Note: the PDK is modified. The flow below ran on IHP SG13G2 with a modified .lib file, in which the cells' delays, pin capacitances and power were randomly rescaled. The results are therefore not those of the original IHP SG13G2. The other PDK files (.lef, .gds, wire RC) are unchanged.

<file path="config.mk">
export PLATFORM = ihp-sg13g2
export DESIGN_NAME = pc_gen
export DESIGN_NICKNAME = d
export VERILOG_FILES = /design/src/rtl/pc_pkg.sv /design/src/rtl/pc_gen_ras_stack.sv /design/src/rtl/pc_gen.sv
export SDC_FILE = /design/constraint.sdc
export NUM_CORES = 1
export LEC_CHECK = 0
export BUFFER_PORTS_ARGS = -buffer_cell sg13g2_buf_2
export CORE_MARGIN = 25
export CORE_UTILIZATION = 53
export CTS_CLUSTER_DIAMETER = 120
export CTS_CLUSTER_SIZE = 8
export DETAILED_ROUTE_END_ITERATION = 10
export LIB_FILES = /design/modified/sg13g2_stdcell_typ_1p20V_25C.lib
export PLACE_DENSITY = 0.78
export SLEW_MARGIN = 40
export SYNTH_ARGS = -nofsm -noshare
export SYNTH_HDL_FRONTEND = slang
export SYNTH_SLANG_ARGS = --single-unit
</file>
<file path="constraint.sdc">
create_clock -name clk -period 1.91 [get_ports clk]
set_input_delay 0.191 -clock clk [delete_from_list [all_inputs] [get_ports clk]]
set_output_delay 0.191 -clock clk [all_outputs]
set_load 0.01 [all_outputs]
</file>
<file path="src/rtl/pc_pkg.sv">
// Shared types and default parameters for the fetch-stage PC generator.
package pc_pkg;

  typedef enum logic [1:0] {
    RUN  = 2'd0,
    TRAP = 2'd1,
    HALT = 2'd2
  } pc_state_e;

  localparam int unsigned DEF_PC_W      = 10;
  localparam int unsigned DEF_STEP      = 1;
  localparam int unsigned DEF_RESET_VEC = 'h000;
  localparam int unsigned DEF_TRAP_VEC  = 'h3F0;
  localparam int unsigned DEF_RAS_DEPTH = 4;

endpackage

</file>
<file path="src/rtl/pc_gen_ras_stack.sv">
// Circular return-address stack: push wraps over the oldest entry when full,
// replace rewrites the top in place (call and return in the same cycle).
module ras_stack #(
  parameter int unsigned PC_W      = 10,
  parameter int unsigned RAS_DEPTH = 4
) (
  input  logic            clk,
  input  logic            rst,
  input  logic            push_i,
  input  logic            pop_i,
  input  logic            replace_i,
  input  logic [PC_W-1:0] data_i,
  output logic [PC_W-1:0] top_o,
  output logic            empty_o,
  output logic            full_o
);

  localparam int unsigned PTR_W = $clog2(RAS_DEPTH);
  localparam int unsigned CNT_W = $clog2(RAS_DEPTH + 1);

  logic [PC_W-1:0]  mem_q [RAS_DEPTH];
  logic [PTR_W-1:0] top_q, top_d;
  logic [CNT_W-1:0] cnt_q, cnt_d;

  always_comb begin
    // NOTE: combinational blocks assign defaults first so no path leaves a latch.
    top_d = top_q;
    cnt_d = cnt_q;
    if (push_i) begin
      top_d = top_q + PTR_W'(1);
      if (cnt_q != CNT_W'(RAS_DEPTH)) cnt_d = cnt_q + CNT_W'(1);
    end else if (pop_i && cnt_q != '0) begin
      top_d = top_q - PTR_W'(1);
      cnt_d = cnt_q - CNT_W'(1);
    end
  end

  // NOTE: state registers use non-blocking assignments so every flop samples pre-edge values.
  always_ff @(posedge clk) begin
    if (rst) begin
      top_q <= '0;
      cnt_q <= '0;
    end else begin
      top_q <= top_d;
      cnt_q <= cnt_d;
    end
  end

  // NOTE: entry storage is deliberately not reset; the count alone decides validity.
  always_ff @(posedge clk) begin
    if (!rst) begin
      if (push_i)         mem_q[top_d] <= data_i;
      else if (replace_i) mem_q[top_q] <= data_i;
    end
  end

  assign top_o   = mem_q[top_q];
  assign empty_o = (cnt_q == '0);
  assign full_o  = (cnt_q == CNT_W'(RAS_DEPTH));

endmodule

</file>
<file path="src/rtl/pc_gen.sv">
// Fetch-stage program counter: increment, branch/call/return redirect,
// trap entry/return with EPC, and a sticky RUN/TRAP/HALT control FSM.
module pc_gen
  import pc_pkg::*;
#(
  parameter int unsigned PC_W      = DEF_PC_W,
  parameter int unsigned STEP      = DEF_STEP,
  parameter int unsigned RESET_VEC = DEF_RESET_VEC,
  parameter int unsigned TRAP_VEC  = DEF_TRAP_VEC,
  parameter int unsigned RAS_DEPTH = DEF_RAS_DEPTH
) (
  input  logic            clk,
  input  logic            rst,
  input  logic            stall,
  input  logic            taken,
  input  logic            call,
  input  logic            ret,
  input  logic [PC_W-1:0] br_addr,
  input  logic            trap,
  input  logic            trap_ret,
  input  logic            halt_req,
  input  logic            resume,
  output logic [PC_W-1:0] pc,
  output logic [PC_W-1:0] epc,
  output logic            halted,
  output logic            in_trap,
  output logic            ras_empty,
  output logic            ras_full,
  output logic            ras_underflow,
  output logic            double_fault
);

  pc_state_e       state_q, state_d, prior_q, prior_d;
  logic [PC_W-1:0] pc_q, pc_d, epc_q, epc_d, pc_inc, ras_top;
  logic            df_q, df_d, unf_q, unf_d;
  logic            ras_push, ras_pop, ras_replace;

  assign pc_inc = pc_q + PC_W'(STEP);

  always_comb begin
    state_d     = state_q;
    prior_d     = prior_q;
    pc_d        = pc_q;
    epc_d       = epc_q;
    df_d        = df_q;
    unf_d       = 1'b0;
    ras_push    = 1'b0;
    ras_pop     = 1'b0;
    ras_replace = 1'b0;
    case (state_q)
      HALT: begin
        // A double fault pins the FSM in HALT until reset.
        if (resume && !df_q) state_d = prior_q;
      end
      default: begin
        if (halt_req) begin
          state_d = HALT;
          prior_d = state_q;
        end else if (trap) begin
          if (state_q == RUN) begin
            epc_d   = pc_q;
            pc_d    = PC_W'(TRAP_VEC);
            state_d = TRAP;
          end else begin
            df_d    = 1'b1;
            state_d = HALT;
            prior_d = TRAP;
          end
        end else if (stall) begin
          pc_d = pc_q;
        end else if (trap_ret && state_q == TRAP) begin
          pc_d    = epc_q;
          state_d = RUN;
        end else if (ret) begin
          if (!ras_empty) begin
            pc_d = ras_top;
            if (taken && call) ras_replace = 1'b1;
            else               ras_pop     = 1'b1;
          end else begin
            pc_d  = br_addr;
            unf_d = 1'b1;
          end
        end else if (taken) begin
          pc_d     = br_addr;
          ras_push = call;
        end else begin
          pc_d = pc_inc;
        end
      end
    endcase
  end

  always_ff @(posedge clk) begin
    if (rst) begin
      state_q <= RUN;
      prior_q <= RUN;
      pc_q    <= PC_W'(RESET_VEC);
      epc_q   <= '0;
      df_q    <= 1'b0;
      unf_q   <= 1'b0;
    end else begin
      state_q <= state_d;
      prior_q <= prior_d;
      pc_q    <= pc_d;
      epc_q   <= epc_d;
      df_q    <= df_d;
      unf_q   <= unf_d;
    end
  end

  ras_stack #(
    .PC_W      (PC_W),
    .RAS_DEPTH (RAS_DEPTH)
  ) u_ras (
    .clk       (clk),
    .rst       (rst),
    .push_i    (ras_push),
    .pop_i     (ras_pop),
    .replace_i (ras_replace),
    .data_i    (pc_inc),
    .top_o     (ras_top),
    .empty_o   (ras_empty),
    .full_o    (ras_full)
  );

  assign pc            = pc_q;
  assign epc           = epc_q;
  assign halted        = (state_q == HALT);
  assign in_trap       = (state_q == TRAP);
  assign ras_underflow = unf_q;
  assign double_fault  = df_q;

endmodule

</file>
<file path="ihp-sg13g2_excerpts/config.mk">
# Some lines of ihp-sg13g2/config.mk
# The design's config.mk overrides what is set with ?=.
export DONT_USE_CELLS += \
sg13g2_lgcp_1 \
sg13g2_sighold \
sg13g2_slgcp_1 \
sg13g2_dfrbp_2
export CORE_MARGIN ?= 17.5
export PLACE_DENSITY ?= 0.65
export MIN_ROUTING_LAYER    ?= Metal2
export MAX_ROUTING_LAYER    ?= Metal5
</file>
<file path="ihp-sg13g2_excerpts/tech.lef">
# Some lines of ihp-sg13g2/lef/sg13g2_tech.lef
LAYER Metal1
  TYPE ROUTING ;
  DIRECTION HORIZONTAL ;
  PITCH 0.42 ;
  WIDTH 0.16 ;
END Metal1
LAYER Metal2
  TYPE ROUTING ;
  DIRECTION VERTICAL ;
  PITCH 0.48 ;
  WIDTH 0.20 ;
END Metal2
LAYER Metal3
  TYPE ROUTING ;
  DIRECTION HORIZONTAL ;
  PITCH 0.42 ;
  WIDTH 0.20 ;
END Metal3
LAYER Metal4
  TYPE ROUTING ;
  DIRECTION VERTICAL ;
  PITCH 0.48 ;
  WIDTH 0.20 ;
END Metal4
LAYER Metal5
  TYPE ROUTING ;
  DIRECTION HORIZONTAL ;
  PITCH 0.42 ;
  WIDTH 0.20 ;
END Metal5
# Some lines of ihp-sg13g2/lef/sg13g2_stdcell.lef
SITE CoreSite
  CLASS CORE ;
  SIZE 0.48 BY 3.78 ;
END CoreSite
</file>
<file path="ihp-sg13g2_excerpts/setRC.tcl">
# Some lines of ihp-sg13g2/setRC.tcl
# kohm/um and pF/um, for estimates until the routed wires are extracted.
set_layer_rc -layer Metal2 -resistance 2.53519E-03 -capacitance 1.69121E-04
set_layer_rc -layer Metal3 -resistance 1.54329E-03 -capacitance 1.82832E-04
set_layer_rc -layer Metal4 -resistance 6.31424E-04 -capacitance 1.66454E-04
set_layer_rc -layer Metal5 -resistance 6.84051E-04 -capacitance 8.57431E-05
set_wire_rc -signal -resistance 2.07259E-03 -capacitance 1.73072E-04
set_wire_rc -clock -resistance 2.48603E-03 -capacitance 1.44812E-04
</file>
<file path="ihp-sg13g2_excerpts/modified/cells.lib">
/* modified .lib (not the original values) */
/* Excerpt of the modified library that the flow read. Cells: for some kinds of gate, the type with
   the most instances after synthesis of the first run. It also covers part of the worst setup path
   after layout of the first run. Delay tables are given for some arcs of that path, cut to the rows
   and columns near its slews and loads. Where several tables fit an arc's edges, the slowest sets
   its delay; tables that set no delay on this path are left out. The other tables are samples, cut
   to their first index points. Everything else is left out. */
/* /design/modified/sg13g2_stdcell_typ_1p20V_25C.lib (modified) */
library (sg13g2_stdcell_typ_1p20V_25C) {
  delay_model : table_lookup;
  capacitive_load_unit (1,pf);
  leakage_power_unit : "1pW";
  time_unit : "1ns";
  voltage_unit : "1V";
  nom_voltage : 1.2;
  power_lut_template (POWER_7x7ds1) {
    variable_1 : input_transition_time;
    variable_2 : total_output_net_capacitance;
  }
  lu_table_template (TIMING_DELAY_7x7ds1) {
    variable_1 : input_net_transition;
    variable_2 : total_output_net_capacitance;
  }
  power_lut_template (passive_POWER_7x1ds1) {
    variable_1 : input_transition_time;
  }
  cell (sg13g2_a21oi_1) {
    area : 9.072;
    cell_leakage_power : 60.6728;
    pin (Y) {
      direction : "output";
      function : "!((A1*A2)+B1)";
      timing () {
        related_pin : "A1";
        timing_sense : negative_unate;
        timing_type : combinational;
        cell_rise (TIMING_DELAY_7x7ds1) {
          index_1 ("0.0186, 0.0966, 0.174");
          index_2 ("0.001, 0.0234, 0.039");
          values ( \
            "0.0600451, 0.22874, 0.343982", \
            "0.0929892, 0.270287, 0.386072", \
            "0.111023, 0.305219, 0.422477" \
          );
        }
      }
    }
    pin (A1) {
      direction : "input";
      capacitance : 0.00412907;
    }
    pin (A2) {
      direction : "input";
      capacitance : 0.0041778;
    }
    pin (B1) {
      direction : "input";
      capacitance : 0.00394326;
    }
  }
  cell (sg13g2_and2_1) {
    area : 9.072;
    cell_leakage_power : 88.0704;
    pin (X) {
      direction : "output";
      function : "(A*B)";
    }
    pin (A) {
      direction : "input";
      capacitance : 0.00315277;
    }
    pin (B) {
      direction : "input";
      capacitance : 0.00314479;
    }
  }
  cell (sg13g2_and4_1) {
    area : 14.5152;
    pin (X) {
      direction : "output";
      function : "(A*B*C*D)";
      timing () {
        related_pin : "C";
        timing_sense : positive_unate;
        timing_type : combinational;
        cell_fall (TIMING_DELAY_7x7ds1) {
          index_1 ("0.0186, 0.0966, 0.174");
          index_2 ("0.001, 0.0234, 0.039");
          values ( \
            "0.0926935, 0.167131, 0.211841", \
            "0.141886, 0.217301, 0.262175", \
            "0.175809, 0.253213, 0.298127" \
          );
        }
      }
    }
    pin (A) {
      direction : "input";
      capacitance : 0.00293851;
    }
    pin (B) {
      direction : "input";
      capacitance : 0.00309478;
    }
    pin (C) {
      direction : "input";
      capacitance : 0.00308908;
    }
    pin (D) {
      direction : "input";
      capacitance : 0.00309895;
    }
  }
  cell (sg13g2_buf_1) {
    area : 7.2576;
    cell_leakage_power : 78.3251;
    pin (X) {
      direction : "output";
      function : "A";
    }
    pin (A) {
      direction : "input";
      capacitance : 0.00264817;
    }
  }
  cell (sg13g2_buf_2) {
    area : 9.072;
    pin (X) {
      direction : "output";
      function : "A";
      timing () {
        related_pin : "A";
        timing_sense : positive_unate;
        timing_type : combinational;
        cell_fall (TIMING_DELAY_7x7ds1) {
          index_1 ("0.0966, 0.174, 0.3294");
          index_2 ("0.001, 0.0468, 0.078");
          values ( \
            "0.143073, 0.235419, 0.287197", \
            "0.178138, 0.273283, 0.325286", \
            "0.227606, 0.329746, 0.381663" \
          );
        }
      }
    }
    pin (A) {
      direction : "input";
      capacitance : 0.00306453;
    }
  }
  cell (sg13g2_dfrbpq_1) {
    area : 48.9888;
    cell_leakage_power : 296.099;
    pin (Q) {
      direction : "output";
      function : "IQ";
    }
    pin (CLK) {
      direction : "input";
      capacitance : 0.00329592;
      internal_power () {
        rise_power (passive_POWER_7x1ds1) {
          index_1 ("0.0186, 0.0966, 0.174");
          values ( \
            "0.0124829, 0.0120464, 0.0120762" \
          );
        }
      }
    }
    pin (D) {
      direction : "input";
      capacitance : 0.00168935;
    }
    pin (RESET_B) {
      direction : "input";
      capacitance : 0.00605313;
    }
    ff (IQ,IQN) {
      clear : "RESET_B'";
      clocked_on : "CLK";
      next_state : "D";
    }
  }
  cell (sg13g2_dfrbpq_2) {
    area : 50.8032;
    pin (Q) {
      direction : "output";
      function : "IQ";
      timing () {
        related_pin : "CLK";
        timing_sense : non_unate;
        timing_type : rising_edge;
        cell_fall (TIMING_DELAY_7x7ds1) {
          index_1 ("0.0186, 0.0966, 0.174");
          index_2 ("0.001, 0.0468");
          values ( \
            "0.161792, 0.222294", \
            "0.198242, 0.258674", \
            "0.222797, 0.283224" \
          );
        }
      }
    }
    pin (CLK) {
      direction : "input";
      capacitance : 0.00330708;
    }
    pin (D) {
      direction : "input";
      capacitance : 0.0016937;
    }
    pin (RESET_B) {
      direction : "input";
      capacitance : 0.00610556;
    }
    ff (IQ,IQN) {
      clear : "RESET_B'";
      clocked_on : "CLK";
      next_state : "D";
    }
  }
  cell (sg13g2_inv_1) {
    area : 5.4432;
    cell_leakage_power : 58.593;
    pin (Y) {
      direction : "output";
      function : "!(A)";
      timing () {
        related_pin : "A";
        timing_sense : negative_unate;
        timing_type : combinational;
        cell_rise (TIMING_DELAY_7x7ds1) {
          index_1 ("0.0186, 0.0966, 0.174");
          index_2 ("0.001, 0.0234, 0.039");
          values ( \
            "0.0359882, 0.14857, 0.22424", \
            "0.0697084, 0.222913, 0.301598", \
            "0.0865538, 0.281803, 0.369665" \
          );
        }
      }
    }
    pin (A) {
      direction : "input";
      capacitance : 0.00410045;
    }
  }
  cell (sg13g2_mux2_1) {
    area : 18.144;
    cell_leakage_power : 140.413;
    pin (X) {
      direction : "output";
      function : "(!S*A0)+(S*A1)";
      timing () {
        related_pin : "S";
        timing_sense : negative_unate;
        timing_type : combinational;
        when : "(A0 * !A1)";
        cell_rise (TIMING_DELAY_7x7ds1) {
          index_1 ("0.0186, 0.0966, 0.174");
          index_2 ("0.001, 0.0234, 0.039");
          values ( \
            "0.143297, 0.229157, 0.283324", \
            "0.18459, 0.270579, 0.324763", \
            "0.210271, 0.296227, 0.350314" \
          );
        }
      }
      internal_power () {
        related_pin : "S";
        rise_power (POWER_7x7ds1) {
          index_1 ("0.0186, 0.0966");
          index_2 ("0.001, 0.0234, 0.039");
          values ( \
            "0.00762449, 0.00794419, 0.00796729", \
            "0.00754776, 0.00785125, 0.00790031" \
          );
        }
      }
    }
    pin (A0) {
      direction : "input";
      capacitance : 0.00336447;
    }
    pin (A1) {
      direction : "input";
      capacitance : 0.00349038;
    }
    pin (S) {
      direction : "input";
      capacitance : 0.00611088;
    }
  }
  cell (sg13g2_nand2_1) {
    area : 7.2576;
    cell_leakage_power : 81.2456;
    pin (Y) {
      direction : "output";
      function : "!(A*B)";
      internal_power () {
        related_pin : "B";
        rise_power (POWER_7x7ds1) {
          index_1 ("0.0186, 0.0966, 0.174");
          index_2 ("0.001, 0.0234");
          values ( \
            "0.0028005, 0.00301232", \
            "0.00258148, 0.00281688", \
            "0.00274851, 0.00272835" \
          );
        }
      }
    }
    pin (A) {
      direction : "input";
      capacitance : 0.0032611;
    }
    pin (B) {
      direction : "input";
      capacitance : 0.00336528;
    }
  }
  cell (sg13g2_nand3_1) {
    area : 9.072;
    pin (Y) {
      direction : "output";
      function : "!(A*B*C)";
      timing () {
        related_pin : "A";
        timing_sense : negative_unate;
        timing_type : combinational;
        cell_fall (TIMING_DELAY_7x7ds1) {
          index_1 ("0.174, 0.3294, 0.6408");
          index_2 ("0.001, 0.0234, 0.039");
          values ( \
            "0.111323, 0.328028, 0.452106", \
            "0.14059, 0.404569, 0.540961", \
            "0.183102, 0.522196, 0.685441" \
          );
        }
      }
    }
    pin (A) {
      direction : "input";
      capacitance : 0.00325414;
    }
    pin (B) {
      direction : "input";
      capacitance : 0.00340072;
    }
    pin (C) {
      direction : "input";
      capacitance : 0.00336646;
    }
  }
  cell (sg13g2_nor2_1) {
    area : 7.2576;
    cell_leakage_power : 64.6803;
    pin (Y) {
      direction : "output";
      function : "!(A+B)";
      timing () {
        related_pin : "A";
        timing_sense : negative_unate;
        timing_type : combinational;
        cell_rise (TIMING_DELAY_7x7ds1) {
          index_1 ("0.0186, 0.0966");
          index_2 ("0.001, 0.0234, 0.039");
          values ( \
            "0.0465622, 0.191938, 0.291593", \
            "0.0728278, 0.226484, 0.326474" \
          );
        }
      }
    }
    pin (A) {
      direction : "input";
      capacitance : 0.00370963;
    }
    pin (B) {
      direction : "input";
      capacitance : 0.00356125;
    }
  }
  cell (sg13g2_o21ai_1) {
    area : 9.072;
    cell_leakage_power : 67.1192;
    pin (Y) {
      direction : "output";
      function : "!((A1+A2)*B1)";
      timing () {
        related_pin : "A2";
        timing_sense : negative_unate;
        timing_type : combinational;
        cell_rise (TIMING_DELAY_7x7ds1) {
          index_1 ("0.0186, 0.0966, 0.174");
          index_2 ("0.001, 0.0234");
          values ( \
            "0.100007, 0.369982", \
            "0.150305, 0.430906", \
            "0.185607, 0.490419" \
          );
        }
      }
    }
    pin (A1) {
      direction : "input";
      capacitance : 0.00340527;
    }
    pin (A2) {
      direction : "input";
      capacitance : 0.00337401;
    }
    pin (B1) {
      direction : "input";
      capacitance : 0.00324173;
    }
  }
  cell (sg13g2_or2_1) {
    area : 9.072;
    cell_leakage_power : 64.3412;
    pin (X) {
      direction : "output";
      function : "(A+B)";
    }
    pin (A) {
      direction : "input";
      capacitance : 0.00353031;
    }
    pin (B) {
      direction : "input";
      capacitance : 0.00328488;
    }
  }
  cell (sg13g2_or3_1) {
    area : 12.7008;
    pin (X) {
      direction : "output";
      function : "(A+B+C)";
      timing () {
        related_pin : "A";
        timing_sense : positive_unate;
        timing_type : combinational;
        cell_fall (TIMING_DELAY_7x7ds1) {
          index_1 ("0.0186, 0.0966");
          index_2 ("0.001, 0.0234, 0.039");
          values ( \
            "0.216733, 0.338892, 0.400625", \
            "0.260756, 0.383167, 0.445482" \
          );
        }
      }
    }
    pin (A) {
      direction : "input";
      capacitance : 0.00370975;
    }
    pin (B) {
      direction : "input";
      capacitance : 0.00361451;
    }
    pin (C) {
      direction : "input";
      capacitance : 0.0034364;
    }
  }
  cell (sg13g2_tiehi) {
    area : 7.2576;
    cell_leakage_power : 41.8076;
    pin (L_HI) {
      direction : "output";
      function : "1";
    }
  }
  cell (sg13g2_xnor2_1) {
    area : 14.5152;
    cell_leakage_power : 114.913;
    pin (Y) {
      direction : "output";
      function : "!(A^B)";
    }
    pin (A) {
      direction : "input";
      capacitance : 0.00579044;
    }
    pin (B) {
      direction : "input";
      capacitance : 0.00524096;
    }
  }
  cell (sg13g2_xor2_1) {
    area : 14.5152;
    pin (X) {
      direction : "output";
      function : "(A^B)";
      timing () {
        related_pin : "B";
        timing_sense : positive_unate;
        timing_type : combinational;
        when : "!A";
        cell_rise (TIMING_DELAY_7x7ds1) {
          index_1 ("0.174, 0.3294, 0.6408");
          index_2 ("0.001, 0.0234");
          values ( \
            "0.219245, 0.444111", \
            "0.273315, 0.498733", \
            "0.349387, 0.579262" \
          );
        }
      }
    }
    pin (A) {
      direction : "input";
      capacitance : 0.00591763;
    }
    pin (B) {
      direction : "input";
      capacitance : 0.00528968;
    }
  }
}
</file>
# results with the modified .lib
## Use of the excerpt's cells after synthesis of the first run

Cells by type:

| cell type | count | area of all instances (um^2) |
|---|---|---|
| dfrbpq_1 | 71 | 3,478.2 |
| mux2_1 | 42 | 762.0 |
| nand2_1 | 38 | 275.8 |
| o21ai_1 | 25 | 226.8 |
| a21oi_1 | 24 | 217.7 |
| nor2_1 | 23 | 166.9 |
| inv_1 | 15 | 81.6 |
| xnor2_1 | 11 | 159.7 |
| nand3_1 | 8 | 72.6 |
| buf_1 | 8 | 58.1 |
| xor2_1 | 4 | 58.1 |
| and2_1 | 4 | 36.3 |
| or2_1 | 4 | 36.3 |
| or3_1 | 3 | 38.1 |
| and4_1 | 2 | 29.0 |
| buf_2 | 1 | 9.1 |
| tiehi | 1 | 7.3 |
| types not in the excerpt (15) | 61 | 983.2 |
| total | 345 | 6,696.7 |

## Worst setup path after layout of the first run, arc by arc

With extracted wires. A load is pins plus wire; the timer also models wire resistance, so a delay can differ from the table's value at that load.

- Kind: register -> register
- Launch clock arrival: 0.5588 ns

Arcs:

| cell type | timing arc | edge in and out | wire delay to the input (ns) | input slew (ns) | fanout | load capacitance (pF) | arc delay (ns) | arrival at the output (ns) |
|---|---|---|---|---|---|---|---|---|
| dfrbpq_2 | CLK -> Q | rise -> fall | 0.0000 | 0.0616 | 2 | 0.0120 | 0.1964 | 0.7552 |
| or3_1 | A -> X | fall -> fall | 0.0001 | 0.0308 | 3 | 0.0158 | 0.3041 | 1.0594 |
| and4_1 | C -> X | fall -> fall | 0.0003 | 0.1190 | 1 | 0.0090 | 0.1787 | 1.2384 |
| o21ai_1 | A2 -> Y | fall -> rise | 0.0002 | 0.0556 | 1 | 0.0087 | 0.2188 | 1.4574 |
| xor2_1 | B -> X | rise -> rise | 0.0001 | 0.2065 | 4 | 0.0207 | 0.4281 | 1.8856 |
| nand3_1 | A -> Y | rise -> fall | 0.0002 | 0.3593 | 2 | 0.0173 | 0.3414 | 2.2272 |
| buf_2 | A -> X | fall -> fall | 0.0002 | 0.2845 | 3 | 0.0294 | 0.2748 | 2.5023 |
| mux2_1 | S -> X | fall -> rise | 0.0006 | 0.0940 | 1 | 0.0040 | 0.1946 | 2.6974 |

- Data arrival time: 2.6975 ns
- Required time: 2.3578 ns
- Slack: -0.3396 ns

# results with the modified .lib
==> metrics, run 1 <==
status=complete, but fails checks; failing checks=fanout limit, setup timing; worst skew pair latency=approximately 560 ps; number of I/O port buffers=45; CP Buf/Inv Count=1; Max Cap Viol=0; gp weighted congestion=0.521; Syn Area/Cell=between 15 and 20 um2; vias in the first global route=approximately 3200; Initial Util=0.546; minimum clock period=between 2000 and 2500 ps; R2R Setup Slk=-340 ps; final worst setup slack=-340 ps; PwrDens=424 mW/mm2; Post-Route WL=13.9 mm; worst min path class=primary input to flop; Metal4 wire len=816 um; CP peak stage delay=430 ps; Clock transition at path regs=60 ps; Worst Path Required=2360 ps; CP arrival=between 2000 and 3000 ps; post-route DRC violation count=0; nets=about 560; DR WL/cell=25.5 um; DIE HEIGHT=162 um; # diodes=0; post-synthesis sequential area ratio=0.519; CTS max path bufs=2; commonest non-fill, non-tap cell in the layout=tiehi; worst reg2reg endpoint=u_ras.mem_q[1][0]; skew final=10.1 ps; antenna-violating nets left=0; CTS tree=done; synth warn=1; min-delay src=br_addr[9]; die footprint=roughly 0.026 mm2; Vias/cell=5.93; final hold vios=0; share of layout cells above drive strength 1=0.189; Final Cycle Share=1.18; fill count=527; slowest cell on the critical path=xor2_1; drt pass-1 iters=4; initial antenna violation count=0; first-pass GRT wire length=21.6 mm; Cells after Synth=345; end of the worst hold path=pc[9]; post-synthesis register bit count=71; Total GRT Usage=0.0731; Setup WS pre-CTS=-225 ps; wire length on Metal3=approximately 5.5 mm; CTS Buf Count=17; wl on Metal2=approximately 7.5 mm; Worst Setup Path Type=flop to flop; Worst slew margin=0.857; Worst R2R Start=u_ras.cnt_q[0]; I/O pin count=46; # rows=29; RSZ-0062 raised after global routing=true; GR Overflow Total=0; Max IR drop VDD=5850 uV; Syn-to-layout area delta=29.5%; crit-path cells=or3_1 -> and4_1 -> o21ai_1 -> xor2_1 -> nand3_1 -> buf_2 -> mux2_1; largest net degree at the start of global routing=17; vias after detailed routing=3238; CP delay by family, top=simple AND/OR/NAND/NOR gates; TAP cells=0; uppermost layer routed=Metal5; total power=3.68 mW; CP Capture Type=flop; core box area=0.0123 mm2; Slew @ Worst Pin=359 ps; most frequent cells in the layout=71 x tiehi, 68 x dfrbpq_1, 62 x buf_2; crit path launch type=flop; Root Buffer=buf_4; cell depth of the worst flop-to-flop path=7; Clock Sinks=just over 70; Yosys cell types=32; leak pwr=197 nW; post-synthesis cell area=0.00670 mm2; Die W=162 um; fmax=445 MHz; Setup violations, final=41; detailed placer's ending HPWL=10.5 mm; H-tree level count=4; max-fanout violation count=1; Slew Limit Fails=0; worst-path fanout max=4; WHS Path Cells=5; initial DRC count=219
==> cells in the mapped netlist <==
master | number | area share
a21o_1 | 2 | 0.0038
a21oi_1 | 24 | 0.033
a221oi_1 | 7 | 0.015
a22oi_1 | 6 | 0.0097
and2_1 | 4 | 0.0054
and3_1 | 2 | 0.0038
and4_1 | 2 | 0.0043
buf_1 | 8 | 0.0087
buf_2 | 1 | 0.0014
buf_4 | 7 | 0.015
buf_8 | 1 | 0.0035
dfrbpq_1 | 71 | 0.52
inv_1 | 15 | 0.012
mux2_1 | 42 | 0.11
mux4_1 | 10 | 0.057
nand2_1 | 38 | 0.041
nand2b_1 | 5 | 0.0068
nand2b_2 | 1 | 0.0022
nand3_1 | 8 | 0.011
nand3b_1 | 2 | 0.0038
nand4_1 | 1 | 0.0016
nor2_1 | 23 | 0.025
nor2b_1 | 3 | 0.0041
nor3_1 | 12 | 0.016
nor3_2 | 1 | 0.0024
nor4_1 | 1 | 0.0016
o21ai_1 | 25 | 0.034
or2_1 | 4 | 0.0054
or3_1 | 3 | 0.0057
tiehi | 1 | 0.0011
xnor2_1 | 11 | 0.024
xor2_1 | 4 | 0.0087
==> logic make-up after synthesis <==
logic type / Yosys count / share of synthesized area
multiplexers: 52 / 0.171
other: 1 / 0.00108
buffers and inverters: 32 / 0.0409
XOR/XNOR: 15 / 0.0325
AND/OR/NAND/NOR: 110 / 0.140
flip-flops: 71 / 0.519
AO/OA/AOI/OAI: 64 / 0.0951
==> layout make-up <==
class | instances | area, um2 | share of cell area
multi-input combinational | 241 | 2990 | 0.344
sequential | 71 | 3480 | 0.402
inverter | 15 | 83.5 | 0.00963
timing repair buffer | 122 | 1130 | 0.130
clock buffer | 26 | 474 | 0.0546
tie | 71 | 515 | 0.0594
==> through the flow <==
stage	cell area, um2	hold slack, ps	instances	setup TNS [ps]	utilization
3_5_place_dp	7930	338	507	-6840	0.646
6_report	8670	102	546	-11870	0.707
4_1_cts	8550	81.6	541	-2890	0.697
3_3_place_gp	7930	334	507	-3560	0.646
2_1_floorplan	7200	324	415	-2760	-
5_1_grt	8670	95.4	546	-15390	0.707
==> repair_timing <==
action	CTS	global route
resized for setup	14	17
hold buffers	3	0
hold endpoints to repair	5	0
endpoints found under the setup margin	46	52
pin swaps	3	9
setup buffers	5	6
==> worst max path at each step <==
stage	from	to	slack, ps	cells past startpoint
after global placement	call	u_ras.mem_q[1][0]	-110	8
after floorplan	u_ras.cnt_q[0]	u_ras.mem_q[0][7]	-70	8
after CTS	u_ras.cnt_q[0]	u_ras.mem_q[2][3]	-140	8
after detailed placement	taken	u_ras.mem_q[0][3]	-220	8
final	u_ras.cnt_q[0]	u_ras.mem_q[1][0]	-340	7
after global routing	u_ras.cnt_q[0]	u_ras.mem_q[1][0]	-440	7
==> layer usage <==
layer,up-vias,track usage
Metal4,2,0.00396
Metal5,-,0
Metal2,1486,0.196
Metal1,1617,-
Metal3,133,0.104
==> state kept, by name, summed over array words and instances (netlist names) <==
signal and cells:
double_fault 1, epc 10, pc 10, prior_q 2, ras_underflow 1, state_q 2
u_ras.cnt_q 3, u_ras.mem_q 40, u_ras.top_q 2
==> worst register-to-register path, stage by stage (launching register included) <==
cell	delay, ps
dfrbpq_2	200
or3_1	300
and4_1	180
o21ai_1	220
xor2_1	430
nand3_1	340
buf_2	280
mux2_1	200
==> power by group <==
group,total (mW),switching (mW),internal [mW]
registers,2.33,0.0219,2.31
logic,0.234,0.143,0.0906
clock network,1.11,0.469,0.643
total,3.68,0.634,3.04
Note: power is estimated with default switching activity, not from simulation.
==> inputs of run 2 (changes only) <==
CELL_PAD_IN_SITES_DETAIL_PLACEMENT = 0   (was default)
CELL_PAD_IN_SITES_GLOBAL_PLACEMENT = 1   (was default)
CORE_MARGIN = 20   (was 25)
CORE_UTILIZATION = 44   (was 53)
PLACE_DENSITY = default   (was 0.78)
PLACE_DENSITY_LB_ADDON = 0.1   (was default)
SYNTH_HIERARCHICAL = 1   (was default)
# results with the modified .lib
==> run 2 against run 1 <==
The run ends with fanout limit unresolved. Sequential power about the same. Worst setup slack improved by 350 ps. Clock power about the same. Via count decreased by 7.1%. Register-to-register slack improved by 350 ps. Critical endpoint is now u_ras/mem_q[1][1].
==> metrics, run 2 <==
status=complete, but fails checks; failing checks=fanout limit; CP arrival=approximately 2300 ps; initial antenna violation count=0; share of layout cells above drive strength 1=0.189; Final Cycle Share=0.995; area leader, netlist=dfrbpq_1; R2R Setup Slk=approximately 9.0 ps; crit-path cells=nand3b_1 -> nand3_1 -> nor3_2 -> buf_1 -> nand3b_1 -> a21oi_2 -> and2_2 -> buf_8 -> mux2_1; wl on Metal2=7.22 mm; Clock transition at path regs=60 ps; nets=approximately 560; Die W=167 um; worst setup path end=u_ras/mem_q[1][1]; post-synthesis register bit count=71; antenna-violating nets left=0; detailed placer's ending HPWL=approximately 10 mm; Slew Limit Fails=0; vias in the first global route=3197; Max Cap Viol=0; top_reg_cell synth=dfrbpq_1; vias after detailed routing=3007; die footprint=0.0278 mm2; crit path launch type=flop; Syn-to-layout area delta=24.5%; worst skew pair latency=560 ps; minimum clock period=1900 ps; CTS Buf Count=17; Cells after Synth=374; Max IR drop VDD=4680 uV; post-synthesis sequential area ratio=0.492; Metal4 wire len=89 um; CP delay by family, top=simple AND/OR/NAND/NOR gates; Setup TNS=0 ps; Worst Setup Path Type=flop to flop; Post-Route WL=13.3 mm; most frequent cells in the layout=71 x tiehi, 70 x dfrbpq_1, 60 x buf_2; gp weighted congestion=0.502; crit path from=state_q[1]; count leader, synth=dfrbpq_1; worst-path fanout max=4; fill count=816; Yosys cell types=34; wire length on Metal3=5.99 mm; Core Util, Final=0.576; fmax=approximately 530 MHz; top cell type's share of synthesized area=0.492; Commonest cells post-synth=71 x dfrbpq_1, 48 x mux2_1, 36 x a21oi_1; Crit path top cell by count=nand3b_1; Total GRT Usage=0.0661; Syn Area/Cell=18.9 um2; CP Capture Type=flop; PwrDens=421 mW/mm2; DIE HEIGHT=between 150 and 200 um; Largest register FFs=40; initial DRC count=around 110; Vias/cell=5.47; Worst Path Required=2350 ps; drt pass-1 iters=4; synth warn=4; post-synthesis cell area=0.00707 mm2; Worst R2R Start=state_q[1]; CP peak stage delay=280 ps; post-route DRC violation count=0; H-tree level count=4; final worst setup slack=8.97 ps; I/O pin count=46; max-fanout violation count=1; commonest non-fill, non-tap cell in the layout=tiehi; Slew @ Worst Pin=between 300 and 400 ps; Setup violations, final=0; CP Buf/Inv Count=2; Worst slew margin=0.872; Worst path depth=9; Root Buffer=buf_4; # rows=32; GR Overflow Total=0; RSZ-0062 raised after global routing=true; final hold vios=0; Initial Util=0.463; largest net degree at the start of global routing=17; worst min path class=primary input to flop; Setup WS pre-CTS=-133 ps; slowest cell on the critical path=nand3_1; skew final=7.00 ps; Clock Sinks=71; CTS max path bufs=2; DR WL/cell=24.2 um; Top reg by flops=u_ras/mem_q; # diodes=0; cell depth of the worst flop-to-flop path=9; CTS tree=done; leak pwr=321 nW; TAP cells=0; number of I/O port buffers=45; synth top area cells=dfrbpq_1 49%, mux2_1 12%, mux4_1 5.4%; core box area=0.0153 mm2; total power=~3.7 mW; worst reg2reg endpoint=u_ras/mem_q[1][1]; first-pass GRT wire length=20.9 mm
==> run 2: cell count changes after synthesis, sizes merged, moves of 4 or more <==
cell / change
a21oi: +13
buf: +4
o21ai: -6
mux2: +6
nor2b: +5
and2: +5
nand2: -4
nand2b: +5
==> run 2: per-stage QoR <==
stage | cell area (um2) | std cells | hold slack [ps]
floorplan | 7590 | 443 | 249
global placement | 8260 | 521 | 321
detailed placement | 8260 | 521 | 326
CTS | 8740 | 547 | 66.1
global route | 8800 | 550 | 82.2
finish | 8800 | 550 | 68.0
==> run 2: how the worst min path moves through the flow <==
stage,startpoint,end,cells past startpoint,slack (ps)
final,taken,pc[4],3,70
after global routing,br_addr[4],pc[4],5,80
after CTS,taken,pc[4],3,70
after detailed placement,prior_q[1],prior_q[1],2,330
after global placement,prior_q[1],prior_q[1],2,320
after floorplan,rst,u_ras/top_q[0],1,250
==> run 2: area by class of cell <==
cell class	instances	area, um2	share of cell area
flip-flops and latches	71	3480	0.396
multi-input cells	264	3240	0.368
clock buffers	26	474	0.0538
tie cells	71	515	0.0586
repair buffers	102	1000	0.114
inverters	16	88.9	0.0101
==> run 2: power by group <==
| group | switching [mW] | internal, mW |
|---|---|---|
| sequential | 0.0302 | 2.32 |
| clock | 0.487 | 0.643 |
| combinational | 0.140 | 0.0889 |
==> run 2: layer usage <==
metal   part of all wire  GRT usage  vias up
Metal2              0.54      0.161     1323
Metal3              0.45      0.109       25
Metal5                 0          0        -
Metal4            0.0067          0        0
Metal1                 -          -     1659
==> run 2: what timing repair did <==
item,CTS,global route
resized for setup,1,9
hold buffers,0,0
pin swaps,1,8
setup buffers,0,3
setup endpoints to repair,13,46
==> run 2: tightest hold or removal path, delay by kind of cell <==
kind,cells,cell delay (ps)
AO/OA/AOI/OAI,2,280
buffers and inverters,1,120
==> run 2: cells by family after synthesis <==
| logic type | count (synthesis) | synth area share |
|---|---|---|
| flip-flops | 71 | 0.492 |
| other | 2 | 0.00205 |
| XOR/XNOR | 11 | 0.0226 |
| AO/OA/AOI/OAI | 67 | 0.0924 |
| buffers and inverters | 37 | 0.0529 |
| multiplexers | 58 | 0.177 |
| AND/OR/NAND/NOR | 128 | 0.161 |
==> inputs of run 3 (changes only) <==
ABC_AREA = 1   (was default)
CORE_UTILIZATION = 42   (was 44)
# results with the modified .lib
==> run 3 against run 2 <==
The flow finishes with violations (fanout limit, setup timing). First-iteration DRC count is 11% higher. Sequential share of layout area fell by 6.1 points. Final cell count is 45% higher. Synthesized cell count grew 51%. Clock-buffer cell count grew 6. Fmax fell by 23%. Sequential cell count is the same. Non-clock buffer count grew 59.
==> metrics, run 3 <==
status=complete, but fails checks; failing checks=fanout limit, setup timing; Die W=approximately 180 um; DIE HEIGHT=176 um; leak pwr=371 nW; H-tree level count=4; CP Capture Type=flop; Worst R2R Start=state_q[1]; CP delay by family, top=simple AND/OR/NAND/NOR gates; CP peak stage delay=between 200 and 250 ps; initial DRC count=121; post-synthesis sequential area ratio=0.450; max-fanout violation count=1; cell depth of the worst flop-to-flop path=19; antenna-violating nets left=0; top_reg_cell synth=dfrbpq_1; Worst Setup Path Type=flop to flop; detailed placer's ending HPWL=around 13 mm; Root Buffer=buf_4; crit path launch type=flop; nets=807; Clock transition at path regs=60 ps; Crit path top cell by count=nor2_2; post-synthesis cell area=just under 0.008 mm2; top cell type's share of synthesized area=0.450; CTS max path bufs=2; CTS Buf Count=17; Worst slew margin=0.857; Setup WS pre-CTS=-522 ps; gp weighted congestion=between 0.5 and 0.6; RSZ-0062 raised after global routing=true; Post-DP Area=0.00948 mm2; synth top area cells=dfrbpq_1 45%, nor2_1 14%, nor3_1 7.9%; Syn-to-layout area delta=34.6%; Worst Path Required=about 2400 ps; first-pass GRT wire length=26.4 mm; Yosys cell types=29; wl on Metal2=9.20 mm; post-route DRC violation count=0; skew final=6.37 ps; CP arrival=roughly 3000 ps; worst min path class=primary input to flop; Post-Route WL=16.5 mm; Max Cap Viol=0; vias in the first global route=4408; initial antenna violation count=0; GR Overflow Total=0; Metal4 wire len=between 100 and 150 um; Final Cycle Share=1.29; CTS tree=done; I/O pin count=46; wire length on Metal3=just over 7 mm; most frequent cells in the layout=94 x nor2_1, 84 x buf_1, 72 x nor2_2; fmax=405 MHz; Syn Area/Cell=13.7 um2; area leader, netlist=dfrbpq_1; worst-path fanout max=8; post-synthesis register bit count=71; worst skew pair latency=560 ps; final worst setup slack=-560 ps; largest net degree at the start of global routing=17; Top reg by flops=u_ras/mem_q; Cells after Synth=563; worst reg2reg endpoint=u_ras/mem_q[1][2]; Slew @ Worst Pin=about 360 ps; core box area=0.0179 mm2; crit path from=state_q[1]; R2R Setup Slk=-560 ps; Slew Limit Fails=0; worst setup path end=u_ras/mem_q[1][2]; Design Area, Final=approximately 0.010 mm2; Setup violations, final=between 40 and 50; # diodes=0; share of layout cells above drive strength 1=0.296; Worst path depth=19; slowest cell on the critical path=dfrbpq_2; commonest non-fill, non-tap cell in the layout=nor2_1; PwrDens=388 mW/mm2; Initial Util=0.432; TAP cells=0; crit-path cells=inv_4 -> nor2_2 -> nor2_2 -> inv_2 -> nor3_2 -> nand4_1 -> nor2b_1 -> inv_2 -> nor2_2 -> nor2_2 -> nor2_2 -> nor2_2 -> nand2_2 -> nand3_1 -> buf_8 -> nor2_2 -> buf_8 -> nor2_2 -> nor2_1; number of I/O port buffers=45; DR WL/cell=20.6 um; Largest register FFs=40; Total GRT Usage=0.0747; # rows=35; Clock Sinks=71; minimum clock period=2470 ps; Commonest cells post-synth=153 x nor2_1, 71 x dfrbpq_1, 67 x nor3_1; drt pass-1 iters=4; Max IR drop VDD=7430 uV; synth warn=4; vias after detailed routing=4070; die footprint=~0.031 mm2; final hold vios=0; Vias/cell=5.09; CP Buf/Inv Count=5; count leader, synth=nor2_1
## run 3: worst min path at each step
stage                           start           endpoint  slack [ps]  cells past startpoint
detailed placement  u_ras/mem_q[1][9]  u_ras/mem_q[1][9]         310                      2
finish                          stall      ras_underflow          70                      5
floorplan                         rst     u_ras/cnt_q[0]         250                      1
global placement    u_ras/mem_q[3][5]  u_ras/mem_q[3][5]         310                      2
CTS                             stall      ras_underflow          50                      5
global route                    stall      ras_underflow          60                      5
## run 3: per-layer routing
metal	global-route usage	part of all wire	vias up
Metal5	0	0	-
Metal4	0.000589	0.0089	0
Metal3	0.118	0.43	35
Metal2	0.189	0.56	1744
Metal1	-	-	2291
## run 3: layout make-up
| type | count | area, um2 |
|---|---|---|
| Clock buffer | 32 | 517 |
| Fill cell | 1033 | 7500 |
| Inverter | 62 | 392 |
| Multi-Input combinational cell | 403 | 3920 |
| Sequential cell | 71 | 3490 |
| Tie cell | 71 | 515 |
| Timing Repair Buffer | 161 | 1580 |
## run 3: what timing repair did
| item | 4_1_cts | 5_1_grt |
|---|---|---|
| setup endpoints to repair | 52 | 56 |
| endpoints found under the hold margin | 3 | 0 |
| setup buffers | 11 | 4 |
| gates resized for setup | 52 | 35 |
| cloned | 0 | 0 |
| pin swaps | 15 | 16 |
| hold buffers | 1 | 0 |
## run 3: metrics by stage
stage | hold WS, ps | TNS, ps | util | instances | total power, mW
floorplan | 249 | -23940 | - | 632 | 2.73
global placement | 312 | -19570 | 0.529 | 760 | 2.86
detailed placement | 311 | -20700 | 0.529 | 760 | 2.87
CTS | 52.2 | -21840 | 0.575 | 802 | 4.06
global route | 63.6 | -33220 | 0.581 | 800 | 4.19
finish | 68.7 | -22110 | 0.581 | 800 | 4.04
## run 3: tightest hold or removal path: cells and delay by family
kind | cells | cell delay [ps]
AND/OR/NAND/NOR | 2 | 110
buffers and inverters | 3 | 290
## run 3: kinds of logic after synthesis
group | share of synthesized area
xor+xnor | 0.0131
simple gates | 0.310
flops | 0.450
compound gates | 0.131
mux | 0.00235
other cells | 0.00188
buf+inv | 0.0925
## run 3: where the power goes
| part | total (mW) | switching, mW | internal, mW |
|---|---|---|---|
| combinational | 0.412 | 0.250 | 0.162 |
| sequential | 2.45 | 0.0520 | 2.39 |
| clock | 1.19 | 0.511 | 0.674 |
